==> config.mk <==
export PLATFORM = asap7
export DESIGN_NAME = instr_fetch_stage
export DESIGN_NICKNAME = d
export VERILOG_FILES = /design/src/rtl/mips_pkg.sv /design/src/rtl/if_id_reg.sv /design/src/rtl/instr_fetch_stage.sv
export SDC_FILE = /design/constraint.sdc
export NUM_CORES = 1
export LEC_CHECK = 0
export BUFFER_PORTS_ARGS = -buffer_cell BUFx2_ASAP7_75t_R
export CELL_PAD_IN_SITES_DETAIL_PLACEMENT = 0
export CELL_PAD_IN_SITES_GLOBAL_PLACEMENT = 2
export CORE_UTILIZATION = 36
export CORNER = BC
export CTS_BUF_LIST = BUFx8_ASAP7_75t_R
export DETAILED_ROUTE_END_ITERATION = 8
export HOLD_SLACK_MARGIN = 15.0
export PLACE_DENSITY_LB_ADDON = 0.1
export SLEW_MARGIN = 20
export SYNTH_ARGS = -nofsm -noshare
export SYNTH_HDL_FRONTEND = slang
export SYNTH_SLANG_ARGS = --single-unit
==> constraint.sdc <==
# times in ps, capacitances in fF
create_clock -name clk -period 230 [get_ports clk]
set_clock_uncertainty 15 [all_clocks]
set_input_delay 23 -clock clk [delete_from_list [all_inputs] [get_ports clk]]
set_output_delay 23 -clock clk [all_outputs]
set_load 0.5 [all_outputs]
==> src/rtl/mips_pkg.sv <==
// Shared definitions for the MIPS front end: fetch FSM states, word widths,
// PC increment and the opcode/funct field positions used by the decoder.
// No ports; imported with "import mips_pkg::*".
package mips_pkg;

    localparam int INSTR_W = 32;

    // Byte increment between sequential instruction words.
    localparam logic [INSTR_W-1:0] PC_INC = 32'd4;

    // Field positions inside an instruction word.
    localparam int OPCODE_MSB = 31;
    localparam int OPCODE_LSB = 26;
    localparam int FUNCT_MSB  = 5;
    localparam int FUNCT_LSB  = 0;

    // Fetch FSM states. Explicit encodings keep the values stable for any
    // legacy logic that decodes the state vector directly.
    typedef enum logic [1:0] {
        IDLE  = 2'd0,
        FETCH = 2'd1,
        HOLD  = 2'd2,
        DRAIN = 2'd3
    } fetch_state_t;

    // Instruction addresses are always word aligned.
    function automatic logic [INSTR_W-1:0] word_align(input logic [INSTR_W-1:0] addr);
        return {addr[INSTR_W-1:2], 2'b00};
    endfunction

endpackage

==> src/rtl/if_id_reg.sv <==
// IF/ID pipeline register with a one-entry skid buffer behind it.
// Latency: a load or skid pop is visible the cycle after it is requested.
// Backpressure: contents hold while stall_i is high; the skid absorbs one word.
//
// Ports:
//   clk, rst_n       clock, asynchronous active-low reset
//   flush_i          drop both the IF/ID entry and the skid entry
//   load_i           write instr_i/pc_plus4_i straight into IF/ID
//   skid_load_i      write instr_i/pc_plus4_i into the skid buffer
//   skid_pop_i       move the skid entry into IF/ID
//   stall_i          downstream is not consuming IF/ID this cycle
//   instr_i          incoming instruction word
//   pc_plus4_i       PC of instr_i plus 4
//   id_valid_o       IF/ID holds a live instruction
//   id_instr_o       IF/ID instruction
//   id_pc_plus4_o    IF/ID PC plus 4
module if_id_reg
    import mips_pkg::*;
(
    input  logic               clk,
    input  logic               rst_n,
    input  logic               flush_i,
    input  logic               load_i,
    input  logic               skid_load_i,
    input  logic               skid_pop_i,
    input  logic               stall_i,
    input  logic [INSTR_W-1:0] instr_i,
    input  logic [INSTR_W-1:0] pc_plus4_i,
    output logic               id_valid_o,
    output logic [INSTR_W-1:0] id_instr_o,
    output logic [INSTR_W-1:0] id_pc_plus4_o
);

    logic               valid_q, valid_d;
    logic [INSTR_W-1:0] instr_q, instr_d;
    logic [INSTR_W-1:0] pc4_q,   pc4_d;

    logic               skid_valid_q, skid_valid_d;
    logic [INSTR_W-1:0] skid_instr_q, skid_instr_d;
    logic [INSTR_W-1:0] skid_pc4_q,   skid_pc4_d;

    always_comb begin
        valid_d      = valid_q;
        instr_d      = instr_q;
        pc4_d        = pc4_q;
        skid_valid_d = skid_valid_q;
        skid_instr_d = skid_instr_q;
        skid_pc4_d   = skid_pc4_q;

        if (flush_i) begin
            // Data fields are left alone; only the valid bits matter.
            valid_d      = 1'b0;
            skid_valid_d = 1'b0;
        end else begin
            if (load_i) begin
                valid_d = 1'b1;
                instr_d = instr_i;
                pc4_d   = pc_plus4_i;
            end else if (skid_pop_i && skid_valid_q) begin
                valid_d      = 1'b1;
                instr_d      = skid_instr_q;
                pc4_d        = skid_pc4_q;
                skid_valid_d = 1'b0;
            end else if (valid_q && !stall_i) begin
                // Consumed downstream with nothing new behind it.
                valid_d = 1'b0;
            end

            if (skid_load_i) begin
                skid_valid_d = 1'b1;
                skid_instr_d = instr_i;
                skid_pc4_d   = pc_plus4_i;
            end
        end
    end

    always_ff @(posedge clk or negedge rst_n) begin
        if (!rst_n) begin
            valid_q      <= 1'b0;
            instr_q      <= '0;
            pc4_q        <= '0;
            skid_valid_q <= 1'b0;
            skid_instr_q <= '0;
            skid_pc4_q   <= '0;
        end else begin
            valid_q      <= valid_d;
            instr_q      <= instr_d;
            pc4_q        <= pc4_d;
            skid_valid_q <= skid_valid_d;
            skid_instr_q <= skid_instr_d;
            skid_pc4_q   <= skid_pc4_d;
        end
    end

    assign id_valid_o    = valid_q;
    assign id_instr_o    = instr_q;
    assign id_pc_plus4_o = pc4_q;

endmodule

==> src/rtl/instr_fetch_stage.sv <==
// Instruction fetch: PC, req/ack word reads from imem, IF/ID register feed.
// Latency: IF/ID valid the cycle after imem_ack; one word/cycle on zero-wait memory.
// Backpressure: id_stall with a full IF/ID parks one word in a skid and stops requesting.
//
// Ports:
//   clk, rst_n        clock, asynchronous active-low reset
//   imem_req/addr     read request and word address, held until imem_ack
//   imem_ack/rdata    read completion and instruction word
//   redirect_valid/pc taken branch or jump from downstream; flush and restart
//   id_stall          downstream cannot accept IF/ID this cycle
//   id_valid/instr    IF/ID register contents
//   id_opcode/funct   instruction fields for the control unit
//   id_pc_plus4       PC of id_instr plus 4
module instr_fetch_stage
    import mips_pkg::*;
#(
    parameter logic [31:0] RESET_PC = 32'h0000_0000
) (
    input  logic               clk,
    input  logic               rst_n,
    output logic               imem_req,
    output logic [INSTR_W-1:0] imem_addr,
    input  logic               imem_ack,
    input  logic [INSTR_W-1:0] imem_rdata,
    input  logic               redirect_valid,
    input  logic [INSTR_W-1:0] redirect_pc,
    input  logic               id_stall,
    output logic               id_valid,
    output logic [INSTR_W-1:0] id_instr,
    output logic [5:0]         id_opcode,
    output logic [5:0]         id_funct,
    output logic [INSTR_W-1:0] id_pc_plus4
);

    localparam logic [INSTR_W-1:0] RESET_PC_ALIGNED = {RESET_PC[INSTR_W-1:2], 2'b00};

    fetch_state_t       state_q, state_d;
    logic [INSTR_W-1:0] pc_q, pc_d;             // next PC to fetch
    logic [INSTR_W-1:0] req_addr_q, req_addr_d; // address presented to imem
    logic               arm_q, arm_d;           // IDLE has seen its first clock

    logic               slot_free;
    logic [INSTR_W-1:0] redirect_tgt;
    logic [INSTR_W-1:0] pc_inc;
    logic               load;
    logic               skid_load;
    logic               skid_pop;

    assign slot_free    = !id_valid || !id_stall;
    assign redirect_tgt = word_align(redirect_pc);
    assign pc_inc       = pc_q + PC_INC;  // wraps modulo 2^32

    always_comb begin
        state_d   = state_q;
        pc_d      = pc_q;
        arm_d     = arm_q;
        load      = 1'b0;
        skid_load = 1'b0;
        skid_pop  = 1'b0;

        case (state_q)
            IDLE: begin
                // The first edge after reset release only arms the FSM, so
                // the first request leaves on the second edge.
                arm_d = 1'b1;
                if (arm_q) begin
                    state_d = FETCH;
                end
                if (redirect_valid) begin
                    pc_d = redirect_tgt;
                end
            end

            FETCH: begin
                if (redirect_valid) begin
                    pc_d = redirect_tgt;
                    // Without an ack the request is still outstanding and
                    // must complete before the new PC can be issued.
                    state_d = imem_ack ? FETCH : DRAIN;
                end else if (imem_ack) begin
                    pc_d = pc_inc;
                    if (slot_free) begin
                        load = 1'b1;
                    end else begin
                        skid_load = 1'b1;
                        state_d   = HOLD;
                    end
                end
            end

            HOLD: begin
                if (redirect_valid) begin
                    pc_d    = redirect_tgt;
                    state_d = FETCH;
                end else if (!id_stall) begin
                    skid_pop = 1'b1;
                    state_d  = FETCH;
                end
            end

            DRAIN: begin
                if (redirect_valid) begin
                    pc_d = redirect_tgt;
                end
                // The returning word belongs to the abandoned path.
                if (imem_ack) begin
                    state_d = FETCH;
                end
            end

            default: begin
                state_d = IDLE;
            end
        endcase
    end

    // The request address follows the PC except while draining, where the
    // abandoned request must keep its original address until its ack.
    assign req_addr_d = (state_d == DRAIN) ? req_addr_q : pc_d;

    always_ff @(posedge clk or negedge rst_n) begin
        if (!rst_n) begin
            state_q    <= IDLE;
            pc_q       <= RESET_PC_ALIGNED;
            req_addr_q <= RESET_PC_ALIGNED;
            arm_q      <= 1'b0;
        end else begin
            state_q    <= state_d;
            pc_q       <= pc_d;
            req_addr_q <= req_addr_d;
            arm_q      <= arm_d;
        end
    end

    // A redirect in any state drops the IF/ID entry and the skid buffer.
    if_id_reg u_if_id_reg (
        .clk           (clk),
        .rst_n         (rst_n),
        .flush_i       (redirect_valid),
        .load_i        (load),
        .skid_load_i   (skid_load),
        .skid_pop_i    (skid_pop),
        .stall_i       (id_stall),
        .instr_i       (imem_rdata),
        .pc_plus4_i    (pc_inc),
        .id_valid_o    (id_valid),
        .id_instr_o    (id_instr),
        .id_pc_plus4_o (id_pc_plus4)
    );

    assign imem_req  = (state_q == FETCH) || (state_q == DRAIN);
    assign imem_addr = req_addr_q;
    assign id_opcode = id_instr[OPCODE_MSB:OPCODE_LSB];
    assign id_funct  = id_instr[FUNCT_MSB:FUNCT_LSB];

endmodule

# ---- Word-level counts from Yosys, hierarchy flattened
# Cells that the tools add are included.
dict set report classes {
  n_bitwise 1
  n_reduce_logical 14
  muxes 36
  n_addsub 1
  eq_ne 5
}
# cell n
set ops {}
lappend ops {{2-to-1 mux 32 bit} 7}
lappend ops {{one-hot mux 32 bit (2 select lines)} 1}
lappend ops {{adder 32 x 3 -> 32 bit (second input constant)} 1}
lappend ops {{2-to-1 mux 1 bit} 19}
lappend ops {{2-to-1 mux 2 bit} 8}
lappend ops {{one-hot mux 2 bit (4 select lines)} 1}
lappend ops {{== test 2 bit (second input constant)} 3}
lappend ops {{AND reduction 2 bit} 3}
lappend ops {{nonzero test 4 bit} 1}
lappend ops {{!= test 3 x 2 -> 1 bit (second input constant)} 1}
lappend ops {{nonzero test 3 bit} 1}
lappend ops {{OR reduction 3 bit} 1}
lappend ops {{== test 2 x 1 -> 1 bit (second input constant)} 1}
lappend ops {{logical AND 1 bit} 2}
lappend ops {{zero test 1 bit} 2}
lappend ops {{zero test 2 bit} 1}
lappend ops {{logical OR 1 bit} 2}
lappend ops {{nonzero test 2 bit} 1}
lappend ops {{inverter 1 bit} 1}
dict set report word_totals {
  word_cells 67
  reg_bits 197
}

# ---- Depth between registers and ports, before layout
# Gate-level depths: netlist of run 1.
dict set report depth {
  ltp_word 9
  ltp_mapped 9
  mapped_depth_nobuf 5
}

# ---- Cells and area by module
# A second synthesis of run 1 with hierarchy kept.
dict set report unflattened {
  cells_unflattened 1126
  hier_area_um2 160.497
}
# module seq_area_each_um2 instances area_each_um2 cells_each
set modules_own_cells {}
lappend modules_own_cells {if_id_reg 49.280 1 94.012 638}
lappend modules_own_cells {instr_fetch_stage 25.398 1 66.485 488}

# ---- Least setup slack after synthesis of run 1
# No wires, ideal clock.
dict set report synth_timing {
  kind {reg-to-reg}
  startpoint {reg pc_q[3]}
  endpoint {reg req_addr_q[20], in the netlist imem_addr[20]}
  synth_period_minus_slack_ps 250.2
  stages_incl_launch_ff 8
  path_buffers 2
  t_arrival_ps 220.4
  setup_time_ps 14.8
  slack_ps -20.2
  path_cell_list {DFFASRHQNx1 -> OR5x1 -> OR4x1 -> BUFx6f -> BUFx6f -> OR4x1 -> NAND2x1 -> OA211x2}
}
dict set report synth_between {
  elab_chain_len 4
}
# item line
set synth_lines {}
lappend synth_lines {{from (decl)} instr_fetch_stage.sv:38} ;# logic [INSTR_W-1:0] pc_q, pc_d;
lappend synth_lines {{from (signal assigned)} instr_fetch_stage.sv:129} ;# pc_q <= pc_d;
lappend synth_lines {{adder 32 x 3 -> 32 bit} instr_fetch_stage.sv:51} ;# assign pc_inc = pc_q + PC_INC;
lappend synth_lines {{2-to-1 mux 32 bit} instr_fetch_stage.sv:80} ;# end else if (imem_ack) begin
lappend synth_lines {{2-to-1 mux 32 bit} instr_fetch_stage.sv:75} ;# if (redirect_valid) begin
lappend synth_lines {{one-hot mux 32 bit (2 select lines)} instr_fetch_stage.sv:61} ;# case (state_q)
lappend synth_lines {{to (signal assigned)} instr_fetch_stage.sv:130} ;# req_addr_q <= req_addr_d;
lappend synth_lines {{to (decl)} instr_fetch_stage.sv:39} ;# logic [INSTR_W-1:0] req_addr_q, req_addr_d;
# Every way passes these cells.
# A chain may end at the register's enable or synchronous reset.

# ---- Worst setup path in the final report of run 1
dict set report layout_timing {
  startpoint {reg pc_q[5]}
  endpoint {reg u_if_id_reg.skid_pc4_q[31]}
}
dict set report layout_between {
  elab_chain_len 1
}
# item line
set layout_lines {}
lappend layout_lines {{adder 32 x 3 -> 32 bit} instr_fetch_stage.sv:51}
lappend layout_lines {{to (signal assigned)} if_id_reg.sv:91} ;# skid_pc4_q <= skid_pc4_d;
lappend layout_lines {{to (decl)} if_id_reg.sv:40} ;# logic [INSTR_W-1:0] skid_pc4_q, skid_pc4_d;
# Every way passes these cells.

==> flow_summary_export.csv, run 1 <==
group,metric,value,unit
clock_network,cts_buffer_depth,2,
min_path,min_path_type,"in2reg",
routing,initialDrtViolationCount,344,
finish,finalNonFillerCells,1983,
sta,relSlewSlack,58.9,%
routing,vias,12800,
sta,slew_viol_final,0,
routing,avgViaCountPerCell,6.45,
global_routing,grt_max_degree,44,
pwr,power_density,18200,nW/um^2
run,drv_cap,0,
die,core,424,sq um
die,die_area,518,sq um
synthesis,synth_cell_types,37,
synthesis,synth_common_cells,"197 x DFFASRHQNx1, 175 x INVx1, 146 x AO21x1, 99 x NAND2x1",
clock_network,cts_tree,"built",
setup_path,r2r-start,"pc_q[5]$_DFF_PN0_",
setup_path,slowest_delay,50,ps
sta,setup_ws,-10.0,ps
routing,wl_m4,298,um
pwr,ir_drop,0.00559,V
synthesis,ys_ff_latch,197,
setup_path,crit_path_start_kind,"flip-flop",
routing,wl_m2,1780,um
die,io-pin-count,179,
finish,drive_gt1_share,47.5,%
sta,max_freq,4170,MHz
synthesis,netlist_instances,1110,
routing,ant_nets,0,
clock_network,clk_pin_slew,16,ps
synthesis,synth_top_cell_by_area,"DFFASRHQNx1",
die,dieWidth,22.8,um
synthesis,syn_area_per_cell,0.140,sq um
placed_design,io_buffer_count,176,
routing,drc_errors,0,
finish,antennaDiodeCount,0,
setup_path,worstSetupPathType,"reg2reg",
routing,wl_m3,2020,um
sta,post-route-min-period,240,ps
sta,rsz0062_at_grt,"true",
min_path,min_from,"imem_rdata[31]",
sta,tightest_slew,132,ps
global_routing,grt_overflow_total,0,
synthesis,yosys.cell_count.top_type,"DFFASRHQNx1",
routing,dr.pass1.iters,4,
clock_network,numCtsBuffers,17,
sta,period_share,104,%
synthesis,synth_ff_type,"DFFASRHQNx1",
synthesis,synth_top_area_share,48.2,%
setup_path,required,252,ps
clock_network,cts.sinks,197,
setup_path,arrival,262,ps
placed_design,place_congestion,0.567,
synthesis,synthArstFlopShare,100,%
clock_network,clock_latency,52,ps
placed_design,dp.cells,1646,
placed_design,placed_area,185,sq um
placed_design,pre_cts_ws,-11.8,ps
clock_network,htreeDepth,4,
sta,hold_viol_final,0,
global_routing,grt_pass1_wl,6420,um
die,die_y,22.8,um
pwr,p_leak,113,nW
setup_path,crit_path_end_kind,"flip-flop",
global_routing,grt_pass1_vias,11900,
setup_path,cp_max_fo,5,
finish,fillers,2372,
sta,setup_viol,32,
synthesis,netlist_top_cells_area,"DFFASRHQNx1 48%, AO21x1 8.2%, OA211x2 5.9%, NAND2x1 5.6%, INVx1 4.9%",
die,rows,76,
outcome,violations,"setup timing",
finish,nets,1887,
routing,routedWlPerCell,2.12,um
finish,final_util,50.4,%
routing,wirelength,4200,um
setup_path,cp_slowest_cell,"DFFASRHQNx1",
synthesis,seq_area_frac_synth,48.2,%
global_routing,grt_use_total,9.91,%
synthesis,syn-cell-area,155,sq um
outcome,run_status,"complete, but fails checks",
setup_path,crit_chain,"OR5x1 > OR4x2 > BUFx6f > OR4x1 > XOR2x2 > AO21x1",
clock_network,root_buffer,"BUFx8",
synthesis,ys_warn_count,1,
die,start_util,36.5,%
finish,syn_to_final_growth,37.9,%
finish,final_area,214,sq um
placed_design,detailed_place_hpwl,2850,um
setup_path,startpoint,"pc_q[5]$_DFF_PN0_",
## through the flow
stage | TNS [ps] | hold slack [ps] | power [mW]
final | -144 | 19.0 | 3.89
after global placement | -136 | 18.3 | 2.87
after detailed placement | -157 | 19.7 | 2.87
after CTS | -133 | 15.0 | 3.90
after global routing | -340 | 15.4 | 4.03
after floorplan | -195 | -8.90 | 2.50
## state kept, by name (all words and copies together), names as in the netlist
signal,cells
imem_addr,32
pc_q,32
u_if_id_reg.id_instr_o,32
u_if_id_reg.id_pc_plus4_o,32
u_if_id_reg.skid_instr_q,32
u_if_id_reg.skid_pc4_q,32
state_q,2
arm_q,1
u_if_id_reg.id_valid_o,1
u_if_id_reg.skid_valid_q,1
## routing by layer
layer	GRT usage (%)	vias to the layer above	part of all wire [%]
M1	-	4860	-
M2	24.2	7249	42
M3	19.7	581	48
M4	2.28	99	7.1
M5	2.37	0	2.5
M6	0	0	0
M7	0	-	0
## where the power goes
part / internal (mW) / leakage [nW] / switching [mW] / total [mW]
logic: 0.784 / 86.5 / 0.580 / 1.36
registers: 1.44 / 22.4 / 0.165 / 1.61
clock network: 0.383 / 3.72 / 0.533 / 0.916
total: 2.61 / 113 / 1.28 / 3.89
## cell usage in the layout (no fill, tap or decap), types with 18 or more instances in the layout
master       synthesis  layout
BUFx3                7      88
AND2x2              82      82
OR4x1               28      26
BUFx6f               4      25
INVx1              175     175
DFFASRHQNx1        197     197
OA211x2             78      78
AO21x1             146     145
OR3x1               33      29
BUFx8                0      18
BUFx2               82     465
NAND2x1             99      98
OA21x2              24      24
TIEHIx1              1     197
XNOR2x2             18      18
## area by class of cell
cell class | count | area, sq um | area share [%]
Tap cell | 152 | 4.43 | 2.07
Clock buffer | 17 | 2.97 | 1.39
Timing Repair Buffer | 585 | 46.9 | 21.9
Multi-Input combinational cell | 643 | 66.1 | 30.9
Tie cell | 197 | 8.62 | 4.03
Clock inverter | 15 | 2.30 | 1.08
Sequential cell | 197 | 74.7 | 34.9
Inverter | 177 | 7.77 | 3.63
## path summary, 6_finish.rpt
kind | end | slack, ps | cells past startpoint
max in group asynchronous | arm_q$_DFFE_PN0P_ | 87 | 7
worst min register to register | u_if_id_reg.skid_pc4_q[22]$_DFFE_PN0P_ | 23 | 1
worst max register to register | u_if_id_reg.skid_pc4_q[31]$_DFFE_PN0P_ | -10 | 6
worst max-delay path | u_if_id_reg.skid_pc4_q[31]$_DFFE_PN0P_ | -10 | 6
worst min-delay path | u_if_id_reg.id_instr_o[31]$_DFFE_PN0P_ | 19 | 6
min in group asynchronous | imem_addr[7]$_DFFE_PN0N_ | 27 | 6
## critical path: cells and delay by family (launching register included)
family          cells  cell delay (ps)
simple gates        3               99
flops               1               50
xor+xnor            1               26
buf+inv             1               18
compound gates      1               14
## logic make-up after synthesis
| family | after synthesis | synth area share (%) |
|---|---|---|
| flip-flops | 197 | 48.2 |
| XOR/XNOR | 30 | 3.11 |
| AO/OA/AOI/OAI | 310 | 21.3 |
| buffers and inverters | 270 | 9.64 |
| AND/OR/NAND/NOR | 302 | 17.7 |
| other | 1 | 0.0282 |
## repair_timing
| item | 4_1_cts | 5_1_grt |
|---|---|---|
| endpoints found under the setup margin | 53 | 88 |
| gates cloned | 2 | 2 |
| setup buffers | 4 | 4 |
| pin swaps | 18 | 24 |
| gates resized for setup | 5 | 18 |
| hold buffers | 290 | 3 |
| endpoints found under the hold margin | 299 | 3 |
No activity file was read; power rests on OpenSTA's default activity.
==> inputs of run 2 (changes only) <==
--- a/config.mk
+++ b/config.mk
@@ -11,9 +11,11 @@
 export CORE_UTILIZATION = 36
 export CORNER = BC
 export CTS_BUF_LIST = BUFx8_ASAP7_75t_R
+export CTS_CLUSTER_DIAMETER = 50
 export DETAILED_ROUTE_END_ITERATION = 8
 export HOLD_SLACK_MARGIN = 15.0
 export PLACE_DENSITY_LB_ADDON = 0.1
+export SETUP_SLACK_MARGIN = 40.0
 export SLEW_MARGIN = 20
 export SYNTH_ARGS = -nofsm -noshare
 export SYNTH_HDL_FRONTEND = slang
==> run 2 against run 1 <==
- flip-flop and latch count did not move
- clock-buffer cell count rose by 7
- clock power rose by 4.1%
- hold slack got worse by 0.68 ps
- the run still ends with setup timing unresolved
- sequential share of layout area fell by 3.2 points
- utilization rose by 5.0 points
- register-to-register slack barely moved
==> flow_summary_export.csv, run 2 (synthesis gave the netlist of run 1 again) <==
group,metric,value,unit
outcome,run_status,"complete, but fails checks",
outcome,violations,"setup timing",
setup_path,cp_max_fo,8,
sta,setup_ws,-8.94,ps
setup_path,cp_slowest_cell,"DFFASRHQNx1",
routing,wirelength,4480,um
finish,syn_to_final_growth,51.6,%
finish,finalNonFillerCells,2085,
finish,final_cell_mix,"468 x BUFx2, 197 x DFFASRHQNx1, 197 x TIEHIx1, 176 x INVx1, 145 x AO21x1",
routing,drc_errors,0,
setup_path,crit_chain,"OR5x1 > OR4x2 > BUFx6f > OR4x1 > XOR2x2 > AO21x1",
routing,dr.pass1.iters,4,
finish,final_area,235,sq um
clock_network,cts_tree,"built",
finish,layout_commonest_cell,"BUFx2",
placed_design,io_buffer_count,176,
routing,initialDrtViolationCount,279,
setup_path,slowest_delay,44,ps
finish,multiInputGateArea,71.7,sq um
routing,ant_nets,0,
placed_design,pre_cts_ws,-8.78,ps
setup_path,reg2regPathDepth,6,
placed_design,place_congestion,0.561,
finish,fillers,2368,
clock_network,htreeDepth,4,
finish,final_util,55.4,%
min_path,min_path_type,"in2async",
sta,hold_viol_final,0,
pwr,p_leak,146,nW
sta,holdWs,18.3,ps
pwr,power.total,4.09,mW
setup_path,arrival,261,ps
die,rows,76,
pwr,ir_drop,0.00614,V
finish,drive_gt1_share,53.0,%
clock_network,root_buffer,"BUFx8",
global_routing,grt_pass1_vias,12100,
pwr,power_density,17400,nW/um^2
sta,period_share,104,%
finish,seqCellArea,74.7,sq um
placed_design,dp.cells,1657,
sta,rsz0062_at_grt,"true",
setup_path,crit_path_end_kind,"flip-flop",
run,drv_cap,0,
setup_path,required,252,ps
placed_design,placed_area,187,sq um
sta,post-route-min-period,239,ps
global_routing,grt_use_total,10.4,%
clock_network,cts_buffer_depth,2,
sta,relSlewSlack,59.2,%
routing,avgViaCountPerCell,6.40,
sta,slew_viol_final,0,
sta,tightest_slew,130,ps
global_routing,grt_pass1_wl,6670,um
global_routing,grt_overflow_total,0,
placed_design,detailed_place_hpwl,2820,um
die,core,424,sq um
sta,tns,-157,ps
clock_network,clock_latency,52,ps
setup_path,worstSetupPathType,"reg2reg",
routing,vias,13300,
sta,max_freq,4190,MHz
clock_network,clk_pin_slew,15,ps
clock_network,numCtsBuffers,17,
clock_network,cts.sinks,197,
die,die_area,518,sq um
die,io-pin-count,179,
finish,nets,1990,
die,start_util,36.5,%
routing,routedWlPerCell,2.15,um
die,dieWidth,22.8,um
finish,antennaDiodeCount,0,
sta,setup_viol,44,
setup_path,crit_path_start_kind,"flip-flop",
die,die_y,22.8,um
global_routing,grt_max_degree,48,
## run 2: changes by cell type in the layout (fill, tap and decap cells not counted), sizes merged
cell	previous run	this run
INV	188	184
OR2	17	18
AO21	147	148
OR3	33	34
BUF	602	709
CKINVDC	4	0
## run 2: routing by layer
layer | wire length, um | track usage [%] | share of wire, %
M7 | 0 | 0 | 0
M6 | 0 | 0 | 0
M5 | 94 | 1.82 | 2.1
M4 | 338 | 3.71 | 7.6
M3 | 2190 | 20.9 | 49
M2 | 1850 | 24.6 | 41
## run 2: critical path, delay by kind of cell, from the launching register on
family | cells | cell delay, ps
xor+xnor | 1 | 27
simple gates | 3 | 100
compound gates | 1 | 14
flops | 1 | 44
buf+inv | 1 | 19
## run 2: what timing repair did
| item | in CTS | in global routing |
|---|---|---|
| setup endpoints to repair | 192 | 192 |
| hold endpoints to repair | 319 | 0 |
| gates cloned | 21 | 8 |
| hold buffers | 294 | 0 |
| gates resized for setup | 142 | 83 |
| pin swaps | 90 | 78 |
| setup buffers | 47 | 27 |
## run 2: final timing paths
kind	slack, ps	endpoint	from
min in group clk	19	pc_q[18]$_DFF_PN0_	redirect_pc[18]
max in group asynchronous	106	pc_q[21]$_DFF_PN0_	rst_n
min reg2reg	23	u_if_id_reg.skid_pc4_q[22]$_DFFE_PN0P_	u_if_id_reg.skid_pc4_q[22]$_DFFE_PN0P_
max reg2reg	-9	u_if_id_reg.id_pc_plus4_o[31]$_DFFE_PN0P_	pc_q[3]$_DFF_PN0_
min	18	pc_q[31]$_DFF_PN0_	rst_n
max	-9	u_if_id_reg.id_pc_plus4_o[31]$_DFFE_PN0P_	pc_q[3]$_DFF_PN0_
## run 2: power breakdown
part	internal [mW]	switching, mW
clock network	0.485	0.469
registers	1.44	0.189
logic	0.895	0.612
## run 2: cell type report
cell class / instances / area share (%)
flip-flops and latches: 197 / 31.8
multi-input cells: 646 / 30.5
repair buffers: 685 / 26.8
tie cells: 197 / 3.67
inverters: 177 / 3.34
well taps: 152 / 1.89
clock buffers: 24 / 1.79
clock inverters: 7 / 0.223
==> inputs of run 3 (changes only) <==
--- a/config.mk
+++ b/config.mk
@@ -20,3 +20,4 @@
 export SYNTH_ARGS = -nofsm -noshare
 export SYNTH_HDL_FRONTEND = slang
 export SYNTH_SLANG_ARGS = --single-unit
+export TNS_END_PERCENT = 50
==> run 3 against run 2 <==
- the run still ends with setup timing unresolved
- via count is 3.6% lower
- setup slack improved by 1.6 ps
- register-to-register slack better by 2 ps
- sequential power barely moved
- global-route usage shrank 0.42 points
- fmax is 0.67% higher
- power is 5.1% lower
- die area is the same
- utilization is 3.4 points lower
- combinational power is 7% lower
- wire length fell by 4.6%
- highest routed layer unchanged
==> flow_summary_export.csv, run 3 (synthesis gave the netlist of run 1 again) <==
group,metric,value,unit
outcome,run_status,"complete, but fails checks",
outcome,violations,"setup timing",
routing,drc_errors,0,
routing,dr.pass1.iters,4,
finish,nets,1887,
clock_network,cts.sinks,197,
global_routing,grt_use_total,10.0,%
setup_path,slowest_delay,43,ps
min_path,min_path_type,"in2async",
sta,slew_viol_final,0,
finish,finalNonFillerCells,1981,
routing,avgViaCountPerCell,6.49,
pwr,switching_share,31.4,%
pwr,p_leak,127,nW
clock_network,numCtsBuffers,17,
clock_network,clk_pin_slew,17,ps
finish,multiInputGateArea,70.6,sq um
global_routing,grt_pass1_vias,11900,
setup_path,cp_slowest_cell,"DFFASRHQNx1",
placed_design,pre_cts_ws,-5.76,ps
setup_path,crit_chain,"OR5x1 > OR4x2 > OR4x1 > XOR2x2 > OA21x2",
pwr,combPwrFrac,36.0,%
pwr,switchingPower,1.22,mW
setup_path,worstSetupPathType,"reg2reg",
die,start_util,36.5,%
sta,rsz0062_at_grt,"true",
sta,tightest_slew,125,ps
clock_network,cts_tree,"built",
setup_path,crit_path_end_kind,"flip-flop",
global_routing,grt_pass1_wl,6500,um
finish,seqCellArea,74.7,sq um
routing,ant_nets,0,
clock_network,root_buffer,"BUFx8",
routing,routedWlPerCell,2.16,um
placed_design,dp.cells,1652,
pwr,power.internal,2.66,mW
sta,setup_ws,-7.34,ps
routing,vias,12900,
run,drv_cap,0,
sta,relSlewSlack,61.1,%
clock_network,cts_buffer_depth,2,
global_routing,grt_overflow_total,0,
setup_path,r2r-start,"pc_q[2]$_DFF_PN0_",
placed_design,io_buffer_count,176,
setup_path,startpoint,"pc_q[2]$_DFF_PN0_",
sta,tns,-113,ps
sta,setup_viol,39,
clock_network,clock_latency,50,ps
sta,period_share,103,%
finish,layout_commonest_cell,"BUFx2",
die,die_y,22.8,um
finish,drive_gt1_share,50.0,%
finish,antennaDiodeCount,0,
pwr,power_density,17600,nW/um^2
die,rows,76,
die,dieWidth,22.8,um
sta,post-route-min-period,237,ps
setup_path,arrival,257,ps
placed_design,detailed_place_hpwl,2800,um
routing,wirelength,4270,um
die,io-pin-count,179,
pwr,pwr-share-seq,42.2,%
setup_path,reg2regPathDepth,5,
sta,hold_viol_final,0,
finish,fillers,2397,
die,die_area,518,sq um
setup_path,rr_endpoint,"pc_q[21]$_DFF_PN0_",
pwr,pwr-share-clk,21.8,%
clock_network,htreeDepth,4,
finish,syn_to_final_growth,42.3,%
routing,initialDrtViolationCount,233,
pwr,power.total,3.88,mW
pwr,ir_drop,0.00569,V
die,core,424,sq um
setup_path,cp_max_fo,4,
setup_path,required,250,ps
setup_path,crit_path_start_kind,"flip-flop",
setup_path,reg2reg_slack,-7,ps
placed_design,place_congestion,0.557,
finish,final_cell_mix,"434 x BUFx2, 197 x DFFASRHQNx1, 197 x TIEHIx1, 181 x INVx1, 143 x AO21x1",
global_routing,grt_max_degree,70,
sta,max_freq,4210,MHz
-- run 3: layout make-up --
cell class,count,area share (%)
repair buffers,585,22.9
well taps,152,2.01
tie cells,197,3.91
clock inverters,10,0.244
clock buffers,20,1.59
flip-flops and latches,197,33.8
multi-input cells,643,32.0
inverters,177,3.54
-- run 3: metrics by stage --
| step | hold WS, ps | cell area, sq um | util, % |
|---|---|---|---|
| finish | 16.0 | 221 | 52.0 |
| global route | 15.4 | 221 | 52.0 |
| CTS | 15.1 | 219 | 51.6 |
| detailed placement | 16.3 | 186 | 43.9 |
| global placement | 16.3 | 186 | 43.9 |
| floorplan | -8.90 | 166 | - |
-- run 3: per-layer routing --
layer / routed length (um) / GRT usage, % / up-vias / part of all wire (%)
M1: - / - / 4860 / -
M2: 1760 / 23.9 / 7263 / 41
M3: 2080 / 20.2 / 634 / 49
M4: 327 / 2.48 / 99 / 7.7
M5: 106 / 2.41 / 0 / 2.5
M6: 0 / 0 / 0 / 0
M7: 0 / 0 / - / 0
-- run 3: how the worst max path moves through the flow --
stage / endpoint / depth (start not counted) / slack (ps)
6_report: pc_q[21]$_DFF_PN0_ / 5 / -7
5_1_grt: u_if_id_reg.skid_pc4_q[30]$_DFFE_PN0P_ / 6 / -12
3_5_place_dp: u_if_id_reg.id_pc_plus4_o[31]$_DFFE_PN0P_ / 6 / -6
4_1_cts: u_if_id_reg.id_pc_plus4_o[31]$_DFFE_PN0P_ / 6 / -7
2_1_floorplan: u_if_id_reg.skid_pc4_q[31]$_DFFE_PN0P_ / 7 / -15
3_3_place_gp: u_if_id_reg.id_pc_plus4_o[31]$_DFFE_PN0P_ / 6 / -5
-- run 3: power by group through the flow --
| stage | logic, mW | registers, mW | clock network [mW] |
|---|---|---|---|
| floorplan | 0.897 | 1.63 | 0 |
| global placement | 1.26 | 1.65 | 0 |
| detailed placement | 1.26 | 1.65 | 0 |
| CTS | 1.39 | 1.64 | 0.863 |
| global route | 1.47 | 1.65 | 0.898 |
| finish | 1.40 | 1.64 | 0.847 |
-- run 3: worst max-delay path: cells and delay by family (launching register included) --
family / cells / cell delay [ps]
AO/OA/AOI/OAI: 1 / 16
flip-flops: 1 / 43
AND/OR/NAND/NOR: 3 / 116
XOR/XNOR: 1 / 30
-- run 3: timing repair --
item,4_1_cts,5_1_grt
resized for setup,129,19
gates cloned,16,2
hold buffers,258,0
setup buffers,19,4
pin swaps,107,110
hold endpoints to repair,325,0
endpoints found under the setup margin,193,193
